This design was run with a modified .lib file in place of the original IHP SG13G2 PDK's. Gate delays, capacitances and power were changed (see the excerpt below), so these are not the results of the original IHP SG13G2. The PDK's .lef, .gds and wire RC files are unchanged.

<file path="src/rtl/approx_mul_err_eval.sv">
// Exhaustive operand sweep for an approximate NxN multiplier with a 3-stage error pipeline.
// Define ERR_MAXTRACK_EN to build the max_ed/max_a/max_b tracker; otherwise those outputs are 0.
module approx_mul_err_eval #(
    parameter int N     = 8,
    parameter int SUM_W = 32
) (
    input  logic             clk,
    input  logic             rst,
    input  logic             start,
    input  logic             hold,
    output logic [N-1:0]     a_out,
    output logic [N-1:0]     b_out,
    input  logic [2*N-1:0]   prod_in,
    output logic             busy,
    output logic             done,
    output logic [2*N:0]     err_cnt,
    output logic [SUM_W-1:0] sum_ed,
    output logic [2*N-1:0]   max_ed,
    output logic [N-1:0]     max_a,
    output logic [N-1:0]     max_b
);
    localparam int PW = 2*N;
    localparam int SE = SUM_W + 1;

    // state | meaning
    // IDLE  | waiting for start        SWEEP | sampling one pair per non-held cycle
    // DRAIN | two cycles to retire     DONE  | statistics final and held
    typedef enum logic [1:0] {S_IDLE, S_SWEEP, S_DRAIN, S_DONE} state_t;

    state_t        state_q, state_d;
    logic          drain_q, drain_d;
    logic [PW-1:0] idx_q, idx_d;
    logic          sample, last, clear;

    assign sample = (state_q == S_SWEEP) && !hold;
    assign last   = sample && (idx_q == {PW{1'b1}});
    assign clear  = start && ((state_q == S_IDLE) || (state_q == S_DONE));
    assign a_out  = idx_q[PW-1:N];
    assign b_out  = idx_q[N-1:0];

    always_ff @(posedge clk) begin
        if (rst) begin
            state_q <= S_IDLE;
            drain_q <= 1'b0;
            idx_q   <= '0;
        end else begin
            state_q <= state_d;
            drain_q <= drain_d;
            idx_q   <= idx_d;
        end
    end

    always_comb begin
        state_d = state_q;
        drain_d = drain_q;
        case (state_q)
            S_IDLE, S_DONE: begin
                if (start) state_d = S_SWEEP;
            end
            S_SWEEP: begin
                if (last) begin
                    state_d = S_DRAIN;
                    drain_d = 1'b1;
                end
            end
            S_DRAIN: begin
                if (drain_q == 1'b0) state_d = S_DONE;
                else                 drain_d = 1'b0;
            end
            default: state_d = S_IDLE;
        endcase
    end

    // The index wraps to zero on the last sample and then stays there.
    always_comb begin
        idx_d = idx_q;
        if (clear)       idx_d = '0;
        else if (sample) idx_d = idx_q + PW'(1);
    end

    always_comb begin
        busy = 1'b0;
        done = 1'b0;
        case (state_q)
            S_SWEEP, S_DRAIN: busy = 1'b1;
            S_DONE:           done = 1'b1;
            default: ;
        endcase
    end

    logic          v1_q, v2_q;
    logic [PW-1:0] exact1_q, prod1_q, ed2_q;
    logic [PW-1:0] exact_w, ed_w;
    logic [PW:0]   err_q;
    logic [SUM_W-1:0] sum_q, sum_sat;
    logic [SUM_W:0]   sum_ext;

    assign exact_w = PW'(a_out) * PW'(b_out);
    assign ed_w    = (exact1_q >= prod1_q) ? (exact1_q - prod1_q) : (prod1_q - exact1_q);
    assign sum_ext = {1'b0, sum_q} + SE'(ed2_q);
    assign sum_sat = sum_ext[SUM_W] ? {SUM_W{1'b1}} : sum_ext[SUM_W-1:0];

    always_ff @(posedge clk) begin
        if (rst) begin
            v1_q     <= 1'b0;
            v2_q     <= 1'b0;
            exact1_q <= '0;
            prod1_q  <= '0;
            ed2_q    <= '0;
            err_q    <= '0;
            sum_q    <= '0;
        end else begin
            v1_q <= sample;
            if (sample) begin
                exact1_q <= exact_w;
                prod1_q  <= prod_in;
            end
            v2_q <= v1_q;
            if (v1_q) ed2_q <= ed_w;
            if (clear) begin
                err_q <= '0;
                sum_q <= '0;
            end else if (v2_q) begin
                if (ed2_q != '0) err_q <= err_q + (PW+1)'(1);
                sum_q <= sum_sat;
            end
        end
    end

    assign err_cnt = err_q;
    assign sum_ed  = sum_q;

`ifdef ERR_MAXTRACK_EN
    logic [N-1:0]  a1_q, b1_q, a2_q, b2_q, max_a_q, max_b_q;
    logic [PW-1:0] max_ed_q;

    always_ff @(posedge clk) begin
        if (rst) begin
            a1_q     <= '0;
            b1_q     <= '0;
            a2_q     <= '0;
            b2_q     <= '0;
            max_ed_q <= '0;
            max_a_q  <= '0;
            max_b_q  <= '0;
        end else begin
            if (sample) begin
                a1_q <= a_out;
                b1_q <= b_out;
            end
            if (v1_q) begin
                a2_q <= a1_q;
                b2_q <= b1_q;
            end
            // Strict compare keeps the earliest pair on ties.
            if (clear) begin
                max_ed_q <= '0;
                max_a_q  <= '0;
                max_b_q  <= '0;
            end else if (v2_q && (ed2_q > max_ed_q)) begin
                max_ed_q <= ed2_q;
                max_a_q  <= a2_q;
                max_b_q  <= b2_q;
            end
        end
    end

    assign max_ed = max_ed_q;
    assign max_a  = max_a_q;
    assign max_b  = max_b_q;
`else
    assign max_ed = '0;
    assign max_a  = '0;
    assign max_b  = '0;
`endif

endmodule

</file>
<file path="config.mk">
export PLATFORM = ihp-sg13g2
export DESIGN_NAME = approx_mul_err_eval
export DESIGN_NICKNAME = d
export VERILOG_FILES = /design/src/rtl/approx_mul_err_eval.sv
export SDC_FILE = /design/constraint.sdc
export NUM_CORES = 1
export LEC_CHECK = 0
export BUFFER_PORTS_ARGS = -buffer_cell sg13g2_buf_2
export CAP_MARGIN = 40
export CORE_MARGIN = 25
export CORE_UTILIZATION = 45
export CTS_CLUSTER_DIAMETER = 120
export DETAILED_ROUTE_END_ITERATION = 12
export LIB_FILES = /design/modified/sg13g2_stdcell_typ_1p20V_25C.lib
export PLACE_DENSITY = 0.68
export RECOVER_POWER = 100
export REMOVE_ABC_BUFFERS = 1
export SLEW_MARGIN = 40
export SYNTH_ARGS = -nofsm -noshare
export SYNTH_HDL_FRONTEND = slang
export SYNTH_SLANG_ARGS = --single-unit
</file>
<file path="constraint.sdc">
create_clock -name clk -period 4.92 [get_ports clk]
set_clock_uncertainty 0.1 [all_clocks]
set_input_delay 0.984 -clock clk [delete_from_list [all_inputs] [get_ports clk]]
set_output_delay 0.984 -clock clk [all_outputs]
set_load 0.1 [all_outputs]
</file>
<file path="ihp-sg13g2_excerpts/config.mk">
# Some lines of ihp-sg13g2/config.mk
# The design's config.mk overrides what is set with ?=.
export DONT_USE_CELLS += \
sg13g2_lgcp_1 \
sg13g2_sighold \
sg13g2_slgcp_1 \
sg13g2_dfrbp_2
export MIN_ROUTING_LAYER    ?= Metal2
export MAX_ROUTING_LAYER    ?= Metal5
</file>
<file path="ihp-sg13g2_excerpts/tech.lef">
# Some lines of ihp-sg13g2/lef/sg13g2_tech.lef
LAYER Metal2
  TYPE ROUTING ;
  DIRECTION VERTICAL ;
  PITCH 0.48 ;
  WIDTH 0.20 ;
END Metal2
LAYER Metal3
  TYPE ROUTING ;
  DIRECTION HORIZONTAL ;
  PITCH 0.42 ;
  WIDTH 0.20 ;
END Metal3
LAYER Metal4
  TYPE ROUTING ;
  DIRECTION VERTICAL ;
  PITCH 0.48 ;
  WIDTH 0.20 ;
END Metal4
LAYER Metal5
  TYPE ROUTING ;
  DIRECTION HORIZONTAL ;
  PITCH 0.42 ;
  WIDTH 0.20 ;
END Metal5
# Some lines of ihp-sg13g2/lef/sg13g2_stdcell.lef
SITE CoreSite
  CLASS CORE ;
  SIZE 0.48 BY 3.78 ;
END CoreSite
</file>
<file path="ihp-sg13g2_excerpts/setRC.tcl">
# Some lines of ihp-sg13g2/setRC.tcl
# kohm/um and pF/um, for estimates until the routed wires are extracted.
set_layer_rc -layer Metal2 -resistance 2.53519E-03 -capacitance 1.69121E-04
set_layer_rc -layer Metal3 -resistance 1.54329E-03 -capacitance 1.82832E-04
set_layer_rc -layer Metal4 -resistance 6.31424E-04 -capacitance 1.66454E-04
set_layer_rc -layer Metal5 -resistance 6.84051E-04 -capacitance 8.57431E-05
set_wire_rc -signal -resistance 2.07259E-03 -capacitance 1.73072E-04
set_wire_rc -clock -resistance 2.48603E-03 -capacitance 1.44812E-04
</file>
<file path="ihp-sg13g2_excerpts/modified/cells.lib">
/* modified .lib: these are not the original PDK's values */
/* Excerpt of the modified library that the flow read. It holds, for a selection of cell families,
   the type with the most total area after synthesis. It also covers part of the worst setup path
   after layout. Some of that path's arcs have their delay table, with only the index points near
   the path's slews and loads. Of an arc's conditions, only those that set its delay on the path are
   kept. Further tables are examples, with their first few index points only. Other cells,
   attributes and tables are omitted. */
/* /design/modified/sg13g2_stdcell_typ_1p20V_25C.lib (modified) */
library (sg13g2_stdcell_typ_1p20V_25C) {
  delay_model : table_lookup;
  capacitive_load_unit (1,pf);
  leakage_power_unit : "1pW";
  time_unit : "1ns";
  voltage_unit : "1V";
  nom_voltage : 1.2;
  power_lut_template (POWER_7x7ds1) {
    variable_1 : input_transition_time;
    variable_2 : total_output_net_capacitance;
  }
  lu_table_template (TIMING_DELAY_7x7ds1) {
    variable_1 : input_net_transition;
    variable_2 : total_output_net_capacitance;
  }
  power_lut_template (passive_POWER_7x1ds1) {
    variable_1 : input_transition_time;
  }
  cell (sg13g2_a21oi_1) {
    area : 9.072;
    cell_leakage_power : 255.284;
    pin (Y) {
      direction : "output";
      function : "!((A1*A2)+B1)";
    }
    pin (A1) {
      direction : "input";
      capacitance : 0.00295364;
    }
    pin (A2) {
      direction : "input";
      capacitance : 0.0029885;
    }
    pin (B1) {
      direction : "input";
      capacitance : 0.00282072;
    }
  }
  cell (sg13g2_a221oi_1) {
    area : 14.5152;
    pin (Y) {
      direction : "output";
      function : "!((A1*A2)+(B1*B2)+C1)";
      timing () {
        related_pin : "B2";
        timing_sense : negative_unate;
        timing_type : combinational;
        when : "(A1 * !A2 * B1 * !C1)";
        cell_rise (TIMING_DELAY_7x7ds1) {
          index_1 ("0.0186, 0.0966");
          index_2 ("0.001, 0.0234, 0.039");
          values ( \
            "0.120216, 0.343728, 0.497451", \
            "0.152619, 0.378101, 0.532197" \
          );
        }
      }
    }
    pin (A1) {
      direction : "input";
      capacitance : 0.00290722;
    }
    pin (A2) {
      direction : "input";
      capacitance : 0.00294242;
    }
    pin (B1) {
      direction : "input";
      capacitance : 0.00286604;
    }
    pin (B2) {
      direction : "input";
      capacitance : 0.00296018;
    }
    pin (C1) {
      direction : "input";
      capacitance : 0.00279878;
    }
  }
  cell (sg13g2_and2_1) {
    area : 9.072;
    cell_leakage_power : 275.22;
    pin (X) {
      direction : "output";
      function : "(A*B)";
    }
    pin (A) {
      direction : "input";
      capacitance : 0.0030765;
    }
    pin (B) {
      direction : "input";
      capacitance : 0.00306871;
    }
  }
  cell (sg13g2_and4_2) {
    area : 16.3296;
    pin (X) {
      direction : "output";
      function : "(A*B*C*D)";
      timing () {
        related_pin : "C";
        timing_sense : positive_unate;
        timing_type : combinational;
        cell_rise (TIMING_DELAY_7x7ds1) {
          index_1 ("0.0186, 0.0966, 0.174");
          index_2 ("0.001, 0.0468");
          values ( \
            "0.310153, 0.496711", \
            "0.364965, 0.552899", \
            "0.409244, 0.599351" \
          );
        }
      }
    }
    pin (A) {
      direction : "input";
      capacitance : 0.00287214;
    }
    pin (B) {
      direction : "input";
      capacitance : 0.00301602;
    }
    pin (C) {
      direction : "input";
      capacitance : 0.00301337;
    }
    pin (D) {
      direction : "input";
      capacitance : 0.00302149;
    }
  }
  cell (sg13g2_buf_1) {
    area : 7.2576;
    cell_leakage_power : 118.039;
    pin (X) {
      direction : "output";
      function : "A";
    }
    pin (A) {
      direction : "input";
      capacitance : 0.0026029;
    }
  }
  cell (sg13g2_buf_8) {
    area : 23.5872;
    pin (X) {
      direction : "output";
      function : "A";
      timing () {
        related_pin : "A";
        timing_sense : positive_unate;
        timing_type : combinational;
        cell_rise (TIMING_DELAY_7x7ds1) {
          index_1 ("0.174, 0.3294");
          index_2 ("0.001, 0.1872");
          values ( \
            "0.193973, 0.31858", \
            "0.252304, 0.384231" \
          );
        }
      }
    }
    pin (A) {
      direction : "input";
      capacitance : 0.00985065;
    }
  }
  cell (sg13g2_dfrbpq_1) {
    area : 48.9888;
    cell_leakage_power : 622.83;
    pin (Q) {
      direction : "output";
      function : "IQ";
    }
    pin (CLK) {
      direction : "input";
      capacitance : 0.00293586;
      internal_power () {
        rise_power (passive_POWER_7x1ds1) {
          index_1 ("0.0186, 0.0966, 0.174");
          values ( \
            "0.00961072, 0.00927463, 0.0092976" \
          );
        }
      }
    }
    pin (D) {
      direction : "input";
      capacitance : 0.0015048;
    }
    pin (RESET_B) {
      direction : "input";
      capacitance : 0.00539186;
    }
    ff (IQ,IQN) {
      clear : "RESET_B'";
      clocked_on : "CLK";
      next_state : "D";
    }
  }
  cell (sg13g2_dfrbpq_2) {
    area : 50.8032;
    pin (Q) {
      direction : "output";
      function : "IQ";
      timing () {
        related_pin : "CLK";
        timing_sense : non_unate;
        timing_type : rising_edge;
        cell_fall (TIMING_DELAY_7x7ds1) {
          index_1 ("0.0186, 0.0966, 0.174");
          index_2 ("0.001, 0.0468");
          values ( \
            "0.210163, 0.288753", \
            "0.25751, 0.336009", \
            "0.289407, 0.3679" \
          );
        }
      }
    }
    pin (CLK) {
      direction : "input";
      capacitance : 0.0029458;
    }
    pin (D) {
      direction : "input";
      capacitance : 0.00150868;
    }
    pin (RESET_B) {
      direction : "input";
      capacitance : 0.00543856;
    }
    ff (IQ,IQN) {
      clear : "RESET_B'";
      clocked_on : "CLK";
      next_state : "D";
    }
  }
  cell (sg13g2_inv_1) {
    area : 5.4432;
    cell_leakage_power : 99.5451;
    pin (Y) {
      direction : "output";
      function : "!(A)";
      timing () {
        related_pin : "A";
        timing_sense : negative_unate;
        timing_type : combinational;
        cell_rise (TIMING_DELAY_7x7ds1) {
          index_1 ("0.0186, 0.0966");
          index_2 ("0.001, 0.0234, 0.039");
          values ( \
            "0.0392786, 0.162153, 0.244742", \
            "0.0760818, 0.243294, 0.329173" \
          );
        }
      }
    }
    pin (A) {
      direction : "input";
      capacitance : 0.00260938;
    }
  }
  cell (sg13g2_mux2_1) {
    area : 18.144;
    cell_leakage_power : 359.655;
    pin (X) {
      direction : "output";
      function : "(!S*A0)+(S*A1)";
      timing () {
        related_pin : "A0";
        timing_sense : positive_unate;
        timing_type : combinational;
        cell_rise (TIMING_DELAY_7x7ds1) {
          index_1 ("0.0186, 0.0966, 0.174");
          index_2 ("0.001, 0.0234, 0.039");
          values ( \
            "0.102647, 0.1944, 0.252074", \
            "0.148788, 0.240974, 0.298773", \
            "0.180187, 0.273533, 0.331518" \
          );
        }
      }
    }
    pin (A0) {
      direction : "input";
      capacitance : 0.00314202;
    }
    pin (A1) {
      direction : "input";
      capacitance : 0.00325961;
    }
    pin (S) {
      direction : "input";
      capacitance : 0.00570685;
    }
  }
  cell (sg13g2_nand2_1) {
    area : 7.2576;
    cell_leakage_power : 114.556;
    pin (Y) {
      direction : "output";
      function : "!(A*B)";
      internal_power () {
        related_pin : "B";
        rise_power (POWER_7x7ds1) {
          index_1 ("0.0186, 0.0966, 0.174");
          index_2 ("0.001, 0.0234");
          values ( \
            "0.00224424, 0.00241398", \
            "0.00206872, 0.00225736", \
            "0.00220257, 0.00218641" \
          );
        }
      }
    }
    pin (A) {
      direction : "input";
      capacitance : 0.00323224;
    }
    pin (B) {
      direction : "input";
      capacitance : 0.00333549;
    }
  }
  cell (sg13g2_nand3_1) {
    area : 9.072;
    pin (Y) {
      direction : "output";
      function : "!(A*B*C)";
      timing () {
        related_pin : "B";
        timing_sense : negative_unate;
        timing_type : combinational;
        cell_rise (TIMING_DELAY_7x7ds1) {
          index_1 ("0.0966, 0.174");
          index_2 ("0.001, 0.0234");
          values ( \
            "0.0792953, 0.189628", \
            "0.100261, 0.238253" \
          );
        }
      }
    }
    pin (A) {
      direction : "input";
      capacitance : 0.00322534;
    }
    pin (B) {
      direction : "input";
      capacitance : 0.00337063;
    }
    pin (C) {
      direction : "input";
      capacitance : 0.00333667;
    }
  }
  cell (sg13g2_nor2_1) {
    area : 7.2576;
    cell_leakage_power : 112.776;
    pin (Y) {
      direction : "output";
      function : "!(A+B)";
    }
    pin (A) {
      direction : "input";
      capacitance : 0.00367922;
    }
    pin (B) {
      direction : "input";
      capacitance : 0.00353206;
    }
  }
  cell (sg13g2_nor2_2) {
    area : 10.8864;
    pin (Y) {
      direction : "output";
      function : "!(A+B)";
      timing () {
        related_pin : "A";
        timing_sense : negative_unate;
        timing_type : combinational;
        cell_rise (TIMING_DELAY_7x7ds1) {
          index_1 ("0.0186, 0.0966, 0.174");
          index_2 ("0.0234, 0.039, 0.0648");
          values ( \
            "0.162491, 0.231887, 0.346149", \
            "0.209454, 0.280068, 0.394977", \
            "0.245917, 0.32065, 0.437846" \
          );
        }
      }
    }
    pin (A) {
      direction : "input";
      capacitance : 0.00702202;
    }
    pin (B) {
      direction : "input";
      capacitance : 0.00678123;
    }
  }
  cell (sg13g2_o21ai_1) {
    area : 9.072;
    cell_leakage_power : 208.956;
    pin (Y) {
      direction : "output";
      function : "!((A1+A2)*B1)";
      timing () {
        related_pin : "A2";
        timing_sense : negative_unate;
        timing_type : combinational;
        cell_fall (TIMING_DELAY_7x7ds1) {
          index_1 ("0.0966, 0.174");
          index_2 ("0.001, 0.0234");
          values ( \
            "0.112618, 0.303734", \
            "0.135488, 0.355774" \
          );
        }
      }
    }
    pin (A1) {
      direction : "input";
      capacitance : 0.00438302;
    }
    pin (A2) {
      direction : "input";
      capacitance : 0.00434278;
    }
    pin (B1) {
      direction : "input";
      capacitance : 0.00417252;
    }
  }
  cell (sg13g2_or2_1) {
    area : 9.072;
    cell_leakage_power : 178.087;
    pin (X) {
      direction : "output";
      function : "(A+B)";
      timing () {
        related_pin : "A";
        timing_sense : positive_unate;
        timing_type : combinational;
        cell_fall (TIMING_DELAY_7x7ds1) {
          index_1 ("0.0186, 0.0966");
          index_2 ("0.001, 0.0234");
          values ( \
            "0.149293, 0.253375", \
            "0.196562, 0.301968" \
          );
        }
      }
    }
    pin (A) {
      direction : "input";
      capacitance : 0.00219719;
    }
    pin (B) {
      direction : "input";
      capacitance : 0.00204444;
    }
  }
  cell (sg13g2_tiehi) {
    area : 7.2576;
    cell_leakage_power : 69.0987;
    pin (L_HI) {
      direction : "output";
      function : "1";
    }
  }
  cell (sg13g2_xnor2_1) {
    area : 14.5152;
    cell_leakage_power : 430.435;
    pin (Y) {
      direction : "output";
      function : "!(A^B)";
      timing () {
        related_pin : "A";
        timing_sense : non_unate;
        timing_type : combinational;
        cell_rise (TIMING_DELAY_7x7ds1) {
          index_1 ("0.0186, 0.0966");
          index_2 ("0.001, 0.0234, 0.039");
          values ( \
            "0.0614676, 0.210649, 0.312272", \
            "0.0925897, 0.246999, 0.349033" \
          );
        }
      }
      internal_power () {
        related_pin : "B";
        rise_power (POWER_7x7ds1) {
          index_1 ("0.0186, 0.0966");
          index_2 ("0.001, 0.0234, 0.039");
          values ( \
            "0.00771602, 0.00768395, 0.0075089", \
            "0.00738895, 0.00754187, 0.00750471" \
          );
        }
      }
    }
    pin (A) {
      direction : "input";
      capacitance : 0.00635262;
    }
    pin (B) {
      direction : "input";
      capacitance : 0.00574979;
    }
  }
}
</file>
(results with the modified .lib)
* Word level (Yosys, flattened, before mapping)
Cells that the tools add are included.
** Cells by class
- Add/sub/neg operators :: 5
- Multiply operators :: 1
- Divide/modulo/power cells :: 0
- Order comparisons :: 1
- Eq/ne operators :: 7
- Shift operators :: 0
- Multiplexer cells :: 10
- Bitwise logic cells :: 0
- Reduce and logical (&&, ||, !) cells :: 14
** Operators by type and width (count)
- adder 32 x 16 -> 33 bit :: 1
- 2-to-1 mux 32 bit :: 1
- subtractor 16 bit :: 2
- adder 17 x 1 -> 17 bit, second input constant :: 1
- adder 16 x 1 -> 16 bit, second input constant :: 1
- equality test 16 bit, second input constant :: 1
- >= comparator 16 bit :: 1
- multiplier 8 x 8 -> 16 bit :: 1
- 2-to-1 mux 16 bit :: 1
- nonzero test 16 bit :: 1
- 2-to-1 mux 2 bit :: 3
- != test 2 bit, second input constant :: 3
- case mux 2 bit (3 select lines) :: 1
- OR reduction 2 bit :: 3
- equality test 2 bit, second input constant :: 2
- AND reduction 2 bit :: 2
- logical AND 1 bit :: 3
- 2-to-1 mux 1 bit :: 3
- AND reduction 3 bit :: 1
- equality test 2 x 1 -> 1 bit, second input constant :: 1
- zero test 2 bit :: 1
- case mux 1 bit (2 select lines) :: 1
- nonzero test 2 bit :: 1
- zero test 1 bit :: 1
- logical OR 1 bit :: 1
** Storage, ports and cells
- Flip-flop bits (word level) :: 118
- Bits in latches :: 0
- Memory bits (writable) :: 0
- Bits in read-only memories :: 0
- Input port bits :: 20
- Output and inout bits :: 99
- Word-level logic and storage cells :: 48
- Memories :: 0

* Longest topological paths before layout
- Depth in word-level cells :: 5
- Gate-level depth with buffers :: 22
- Gate-level depth less buffers :: 18

* Least setup slack after synthesis
OpenSTA, ideal clock, no wires.
- Path type :: reg2reg
- Start point :: register sum_q[0], in the netlist sum_ed[0]
- End point :: register sum_q[12], in the netlist sum_ed[12]
- Library setup time :: 0.191 ns
- Data arrival time :: 5.021 ns
- Required time :: 4.629 ns
- Path slack :: -0.393 ns
- Cell stages (with the launch flop) :: 23
- Buffers on the path :: 4
- Clock period less this slack :: 5.313 ns
- Path through :: dfrbpq_1 -> and2_2 -> a221oi_1 -> o21ai_1 -> a22oi_1 -> o21ai_1 -> nand3_1 -> a221oi_1 -> nor4_2 -> o21ai_1 -> and2_1 -> buf_4 -> o21ai_1 -> and4_1 -> buf_4 -> o21ai_1 -> and2_1 -> buf_8 -> nor2_2 -> buf_8 -> nand3_1 -> o21ai_1 -> nor3_1
** On the way
- Longest elaborated chain between the ends :: 2
** Ends and longest elaborated chain
- from (decl) :: line 95 : logic [SUM_W-1:0] sum_q, sum_sat;
- from (signal assigned) :: line 125 : sum_q <= sum_sat;
- adder 32 x 16 -> 33 bit :: line 100 : assign sum_ext = {1'b0, sum_q} + SE'(ed2_q);
- 2-to-1 mux 32 bit :: line 101 : assign sum_sat = sum_ext[SUM_W] ? {SUM_W{1'b1}} : sum_ext[SUM_W-1:0];
Every way passes these cells.
A chain may end at the register's enable or synchronous reset.

* Final worst setup path
- Start point :: register sum_q[1], in the netlist sum_ed[1]
- End point :: register sum_q[6], in the netlist sum_ed[6]
The elaborated chain is that of the path after synthesis.

* The excerpt's cells in the synthesized netlist
** Instances and area
- dfrbpq_1 :: count 118, total area 5780.7 um2
- nand2_1 :: count 202, total area 1466.0 um2
- xnor2_1 :: count 99, total area 1437.0 um2
- o21ai_1 :: count 130, total area 1179.4 um2
- nor2_1 :: count 149, total area 1081.4 um2
- a21oi_1 :: count 106, total area 961.6 um2
- buf_1 :: count 102, total area 740.3 um2
- nand3_1 :: count 48, total area 435.5 um2
- a221oi_1 :: count 25, total area 362.9 um2
- and2_1 :: count 35, total area 317.5 um2
- inv_1 :: count 52, total area 283.0 um2
- or2_1 :: count 19, total area 172.4 um2
- mux2_1 :: count 8, total area 145.2 um2
- buf_8 :: count 4, total area 94.3 um2
- nor2_2 :: count 3, total area 32.7 um2
- tiehi :: count 1, total area 7.3 um2
- other types (21) :: count 292, total area 3245.3 um2
- total :: count 1393, total area 17742.4 um2

* Worst setup path after layout, arc by arc
Loads are pin plus wire capacitance. Wire resistance can move a delay away from a plain table lookup.
** Launch
- Path type :: reg2reg
- Launch clock arrival :: 0.7012 ns
** Arcs
- dfrbpq_2 :: timing arc CLK -> Q, edges rise -> fall, input wire delay 0.0000 ns, input slew 0.0407 ns, fanout 3, load 0.0159 pF, cell delay 0.2490 ns, arrival at the output 0.9502 ns
- or2_1 :: timing arc A -> X, edges fall -> fall, input wire delay 0.0003 ns, input slew 0.0469 ns, fanout 2, load 0.0064 pF, cell delay 0.1918 ns, arrival at the output 1.1423 ns
- a221oi_1 :: timing arc B2 -> Y, edges fall -> rise, input wire delay 0.0000 ns, input slew 0.0594 ns, fanout 3, load 0.0169 pF, cell delay 0.2965 ns, arrival at the output 1.4388 ns
- o21ai_1 :: timing arc A1 -> Y, edges rise -> fall, input wire delay 0.0003 ns, input slew 0.3019 ns, fanout 2, load 0.0079 pF, cell delay 0.2704 ns, arrival at the output 1.7095 ns
- a22oi_1 :: timing arc B2 -> Y, edges fall -> rise, input wire delay 0.0001 ns, input slew 0.1716 ns, fanout 2, load 0.0089 pF, cell delay 0.1668 ns, arrival at the output 1.8763 ns
- o21ai_1 :: timing arc A2 -> Y, edges rise -> fall, input wire delay 0.0001 ns, input slew 0.1426 ns, fanout 2, load 0.0077 pF, cell delay 0.1887 ns, arrival at the output 2.0651 ns
- nand3_1 :: timing arc B -> Y, edges fall -> rise, input wire delay 0.0000 ns, input slew 0.1366 ns, fanout 3, load 0.0150 pF, cell delay 0.1681 ns, arrival at the output 2.2332 ns
- a221oi_1 :: timing arc B2 -> Y, edges rise -> fall, input wire delay 0.0003 ns, input slew 0.1313 ns, fanout 1, load 0.0084 pF, cell delay 0.1394 ns, arrival at the output 2.3729 ns
- nor4_2 :: timing arc A -> Y, edges fall -> rise, input wire delay 0.0001 ns, input slew 0.1263 ns, fanout 3, load 0.0132 pF, cell delay 0.3316 ns, arrival at the output 2.7046 ns
- o21ai_1 :: timing arc A1 -> Y, edges rise -> fall, input wire delay 0.0001 ns, input slew 0.2765 ns, fanout 1, load 0.0039 pF, cell delay 0.2183 ns, arrival at the output 2.9230 ns
- and2_2 :: timing arc B -> X, edges fall -> fall, input wire delay 0.0000 ns, input slew 0.1321 ns, fanout 3, load 0.0140 pF, cell delay 0.2758 ns, arrival at the output 3.1988 ns
- o21ai_1 :: timing arc A1 -> Y, edges fall -> rise, input wire delay 0.0002 ns, input slew 0.0732 ns, fanout 1, load 0.0047 pF, cell delay 0.2035 ns, arrival at the output 3.4024 ns
- and4_2 :: timing arc C -> X, edges rise -> rise, input wire delay 0.0000 ns, input slew 0.1719 ns, fanout 4, load 0.0222 pF, cell delay 0.4959 ns, arrival at the output 3.8983 ns
- o21ai_1 :: timing arc A2 -> Y, edges rise -> fall, input wire delay 0.0002 ns, input slew 0.1493 ns, fanout 2, load 0.0070 pF, cell delay 0.1844 ns, arrival at the output 4.0829 ns
- and2_2 :: timing arc A -> X, edges fall -> fall, input wire delay 0.0000 ns, input slew 0.1237 ns, fanout 2, load 0.0129 pF, cell delay 0.2535 ns, arrival at the output 4.3365 ns
- nor2_2 :: timing arc A -> Y, edges fall -> rise, input wire delay 0.0001 ns, input slew 0.0695 ns, fanout 3, load 0.0300 pF, cell delay 0.2228 ns, arrival at the output 4.5593 ns
- buf_8 :: timing arc A -> X, edges rise -> rise, input wire delay 0.0005 ns, input slew 0.2315 ns, fanout 8, load 0.0429 pF, cell delay 0.2439 ns, arrival at the output 4.8038 ns
- nand3_1 :: timing arc B -> Y, edges rise -> fall, input wire delay 0.0008 ns, input slew 0.0696 ns, fanout 1, load 0.0069 pF, cell delay 0.1491 ns, arrival at the output 4.9537 ns
- o21ai_1 :: timing arc B1 -> Y, edges fall -> rise, input wire delay 0.0001 ns, input slew 0.1481 ns, fanout 1, load 0.0050 pF, cell delay 0.1418 ns, arrival at the output 5.0955 ns
- nor3_1 :: timing arc C -> Y, edges rise -> fall, input wire delay 0.0000 ns, input slew 0.1975 ns, fanout 1, load 0.0022 pF, cell delay 0.1034 ns, arrival at the output 5.1990 ns
** At the end point
- Data arrival time :: 5.1990 ns
- Required time :: 5.3458 ns
- Path slack :: 0.1468 ns

(results with the modified .lib)
==> impl_metrics.py <==
metrics = {
    "status": {
        "status": "finished with violations",
        "violations": "fanout limit",
    },
    "placed_design": {
        "gp_congestion": 0.499,
        "dpl_cell_area_sq_um": 19400,
        "place_inst": 1610,
        "post-place-ws_ps": -55.8,
        "port-buffer-count": 86,
        "place_hpwl_microns": 27500,
    },
    "global_routing": {
        "grt_overflow": 0,
        "grt_pass1_wl_microns": 55600,
        "grt_pass1_vias": 9220,
        "grt_usage_pct": 7.37,
        "grt_max_degree": 17,
        "antenna_found_initial": 0,
    },
    "die": {
        "rows": 52,
        "nWellTaps": 0,
        "die-area_sq_um": 61800,
        "die_w_microns": 249,
        "pin_count": 119,
        "initial_core_util_pct": 45.6,
        "die_h_microns": 249,
        "fp.coreArea_sq_um": 38900,
    },
    "finish": {
        "final_core_util_pct": 54.9,
        "instances_no_fill": 1701,
        "drive_gt1_share_pct": 9.64,
        "area_delta_synth_final_pct": 20.2,
        "antenna_cells": 0,
        "stdcell_area_sq_um": 21300,
        "fin_nets": 1713,
    },
    "clock_tree": {
        "clkLatencyLatePin_ps": 700,
        "tritoncts": "built",
        "numClockSinks": 118,
        "clk_pin_slew_ps": 50,
        "clock_path_buffers": 3,
        "htreeDepth": 5,
        "cts_inserted_buffers": 49,
        "ctsHoldBuffers": 0,
        "clockRootBuffer": "buf_8",
    },
    "synthesis": {
        "yosys_register_bits": 118,
        "synthCells": 1393,
        "ys.flop_type": "dfrbpq_1",
        "synth_area_leaders": "dfrbpq_1 33%, nand2_1 8.3%, xnor2_1 8.1%",
        "yosysTopAreaCell": "dfrbpq_1",
        "syn-cell-area_sq_um": 17700,
        "ys_types": 37,
        "synth_top_cell_area_share_pct": 32.6,
        "yosysSeqAreaShare_pct": 32.6,
        "yosysMostFrequentCell": "nand2_1",
        "yosysWarnings": 1,
        "synth.cells.most_frequent": "202 x nand2_1, 149 x nor2_1, 130 x o21ai_1, 118 x dfrbpq_1, 106 x a21oi_1",
        "syn_area_per_cell_sq_um": 12.7,
    },
    "timing": {
        "setup_slack_ps": 147,
        "grt_setup_unrepaired": "yes",
        "maxSlewHeadroom_pct": 69.5,
        "drv_fanout": 1,
        "hold_viol": 0,
        "tightestPinTransition_ps": 764,
        "clock.fmax_ghz": 0.210,
        "finalSetupTns_ps": 0,
        "period_share_pct": 97.0,
        "setup_viol": 0,
        "period_minus_slack_ps": 4770,
        "slew_violations": 0,
        "hold_ws_ps": 280,
    },
    "flow_run": {
        "drv_cap": 0,
    },
    "setup_path": {
        "critPathKind": "flip-flop to flip-flop",
        "cp-end-kind": "flip-flop",
        "cp-start-kind": "flip-flop",
        "cp_max_fo": 8,
        "cp.required_ps": 5350,
        "cp.arrival_ps": 5200,
    },
    "power_and_ir_drop": {
        "cellLeakagePower_nw": 1480,
        "swShare_pct": 24.3,
        "combPwrFrac_pct": 10.3,
        "internal-power_mw": 1.93,
        "vdd_drop_max_mv": 3.48,
        "p_total_mw": 2.56,
        "net-switching-power_uw": 623,
        "power.density_nw_per_um2": 120,
        "power_frac_clock_pct": 44.4,
        "seqPwrFrac_pct": 45.2,
    },
    "hold_path": {
        "hold_class": "flip-flop to flip-flop",
    },
    "detailed_routing": {
        "vias": 9550,
        "wl_per_cell_microns": 20.7,
        "drt_iter0_markers": 601,
        "viasPerCell": 5.61,
        "drc": 0,
        "routed_wl_microns": 35200,
        "postRouteAntennaNets": 0,
        "dr.pass1.iters": 5,
    },
}
## logic make-up after synthesis
group                  count (synthesis)  share of synthesized area [%]
multiplexers                           8                          0.818
other                                  2                         0.0818
AO/OA/AOI/OAI                        300                           16.7
buffers and inverters                179                           7.59
XOR/XNOR                             150                           12.3
AND/OR/NAND/NOR                      636                           29.9
flip-flops                           118                           32.6
## routing by layer
layer   up-vias  global-route usage, %  wire length (microns)
Metal2     4185                   19.7                  20700
Metal3      200                   10.6                  13400
Metal1     5161                      -                      -
Metal5        -                      0                     41
Metal4        4                  0.133                    987
## power groups by stage
| stage | clock network (mW) | registers, mW | logic [mW] |
|---|---|---|---|
| 5_1_grt | 1.21 | 1.16 | 0.292 |
| 3_3_place_gp | 0 | 1.17 | 0.251 |
| 3_5_place_dp | 0 | 1.17 | 0.253 |
| 6_report | 1.14 | 1.16 | 0.265 |
| 2_1_floorplan | 0 | 1.17 | 0.202 |
| 4_1_cts | 1.16 | 1.16 | 0.254 |
## final timing paths
path | start | end | slack (ps) | cells past startpoint
min | drain_q | state_q[0] | 280 | 1
max | sum_ed[1] | sum_ed[6] | 150 | 19
min reg2reg | drain_q | state_q[0] | 280 | 1
max reg2reg | sum_ed[1] | sum_ed[6] | 150 | 19
## state kept, by name, summed over array words and instances, names as in the netlist
name and cells:
err_cnt 17, sum_ed 32, drain_q 1, prod1_q 16
exact1_q 16, state_q 2, idx_q 16, v1_q 1
v2_q 1, ed2_q 16
## timing repair
item,CTS,global route
resized for setup,2,59
setup endpoints to repair,8,40
setup buffers,0,32
pin swaps,0,57
## cells in the final DEF, fill, tap and decap left out, types with 6 or more instances in the layout
master / netlist / routed
nor2b_1: 41 / 39
mux2_1: 8 / 8
dfrbpq_2: 0 / 8
or2_1: 19 / 19
a221oi_1: 25 / 25
nor2_1: 149 / 146
a21oi_2: 1 / 9
inv_1: 52 / 52
buf_2: 14 / 63
nand4_1: 9 / 9
and2_1: 35 / 31
tielo: 1 / 32
nor3_1: 52 / 49
nand2b_1: 36 / 36
buf_8: 4 / 38
a22oi_1: 17 / 17
nand2_1: 202 / 199
nor4_1: 10 / 10
xnor2_1: 99 / 99
tiehi: 1 / 118
nor2_2: 3 / 6
dfrbpq_1: 118 / 110
buf_16: 0 / 16
buf_1: 102 / 165
and3_1: 10 / 9
a21o_1: 21 / 21
nand3_1: 48 / 48
o21ai_1: 130 / 130
a21oi_1: 106 / 98
xor2_1: 51 / 51
## critical path, cell delays in order, from the launching register on
cell and delay [ps]:
dfrbpq_2 250, or2_1 190, a221oi_1 300, o21ai_1 270, a22oi_1 170, o21ai_1 190, nand3_1 170, a221oi_1 140
nor4_2 330, o21ai_1 220, and2_2 280, o21ai_1 200, and4_2 500, o21ai_1 180, and2_2 250, nor2_2 220
buf_8 240, nand3_1 150, o21ai_1 140, nor3_1 100
## layout make-up
cell class	count	area, sq um
multi-input cells	1094	10700
repair buffers	228	1870
clock buffers	59	1590
flip-flops and latches	118	5800
fillers	2321	17500
tie cells	150	1090
inverters	52	283
No activity file was read; power rests on OpenSTA's default activity.
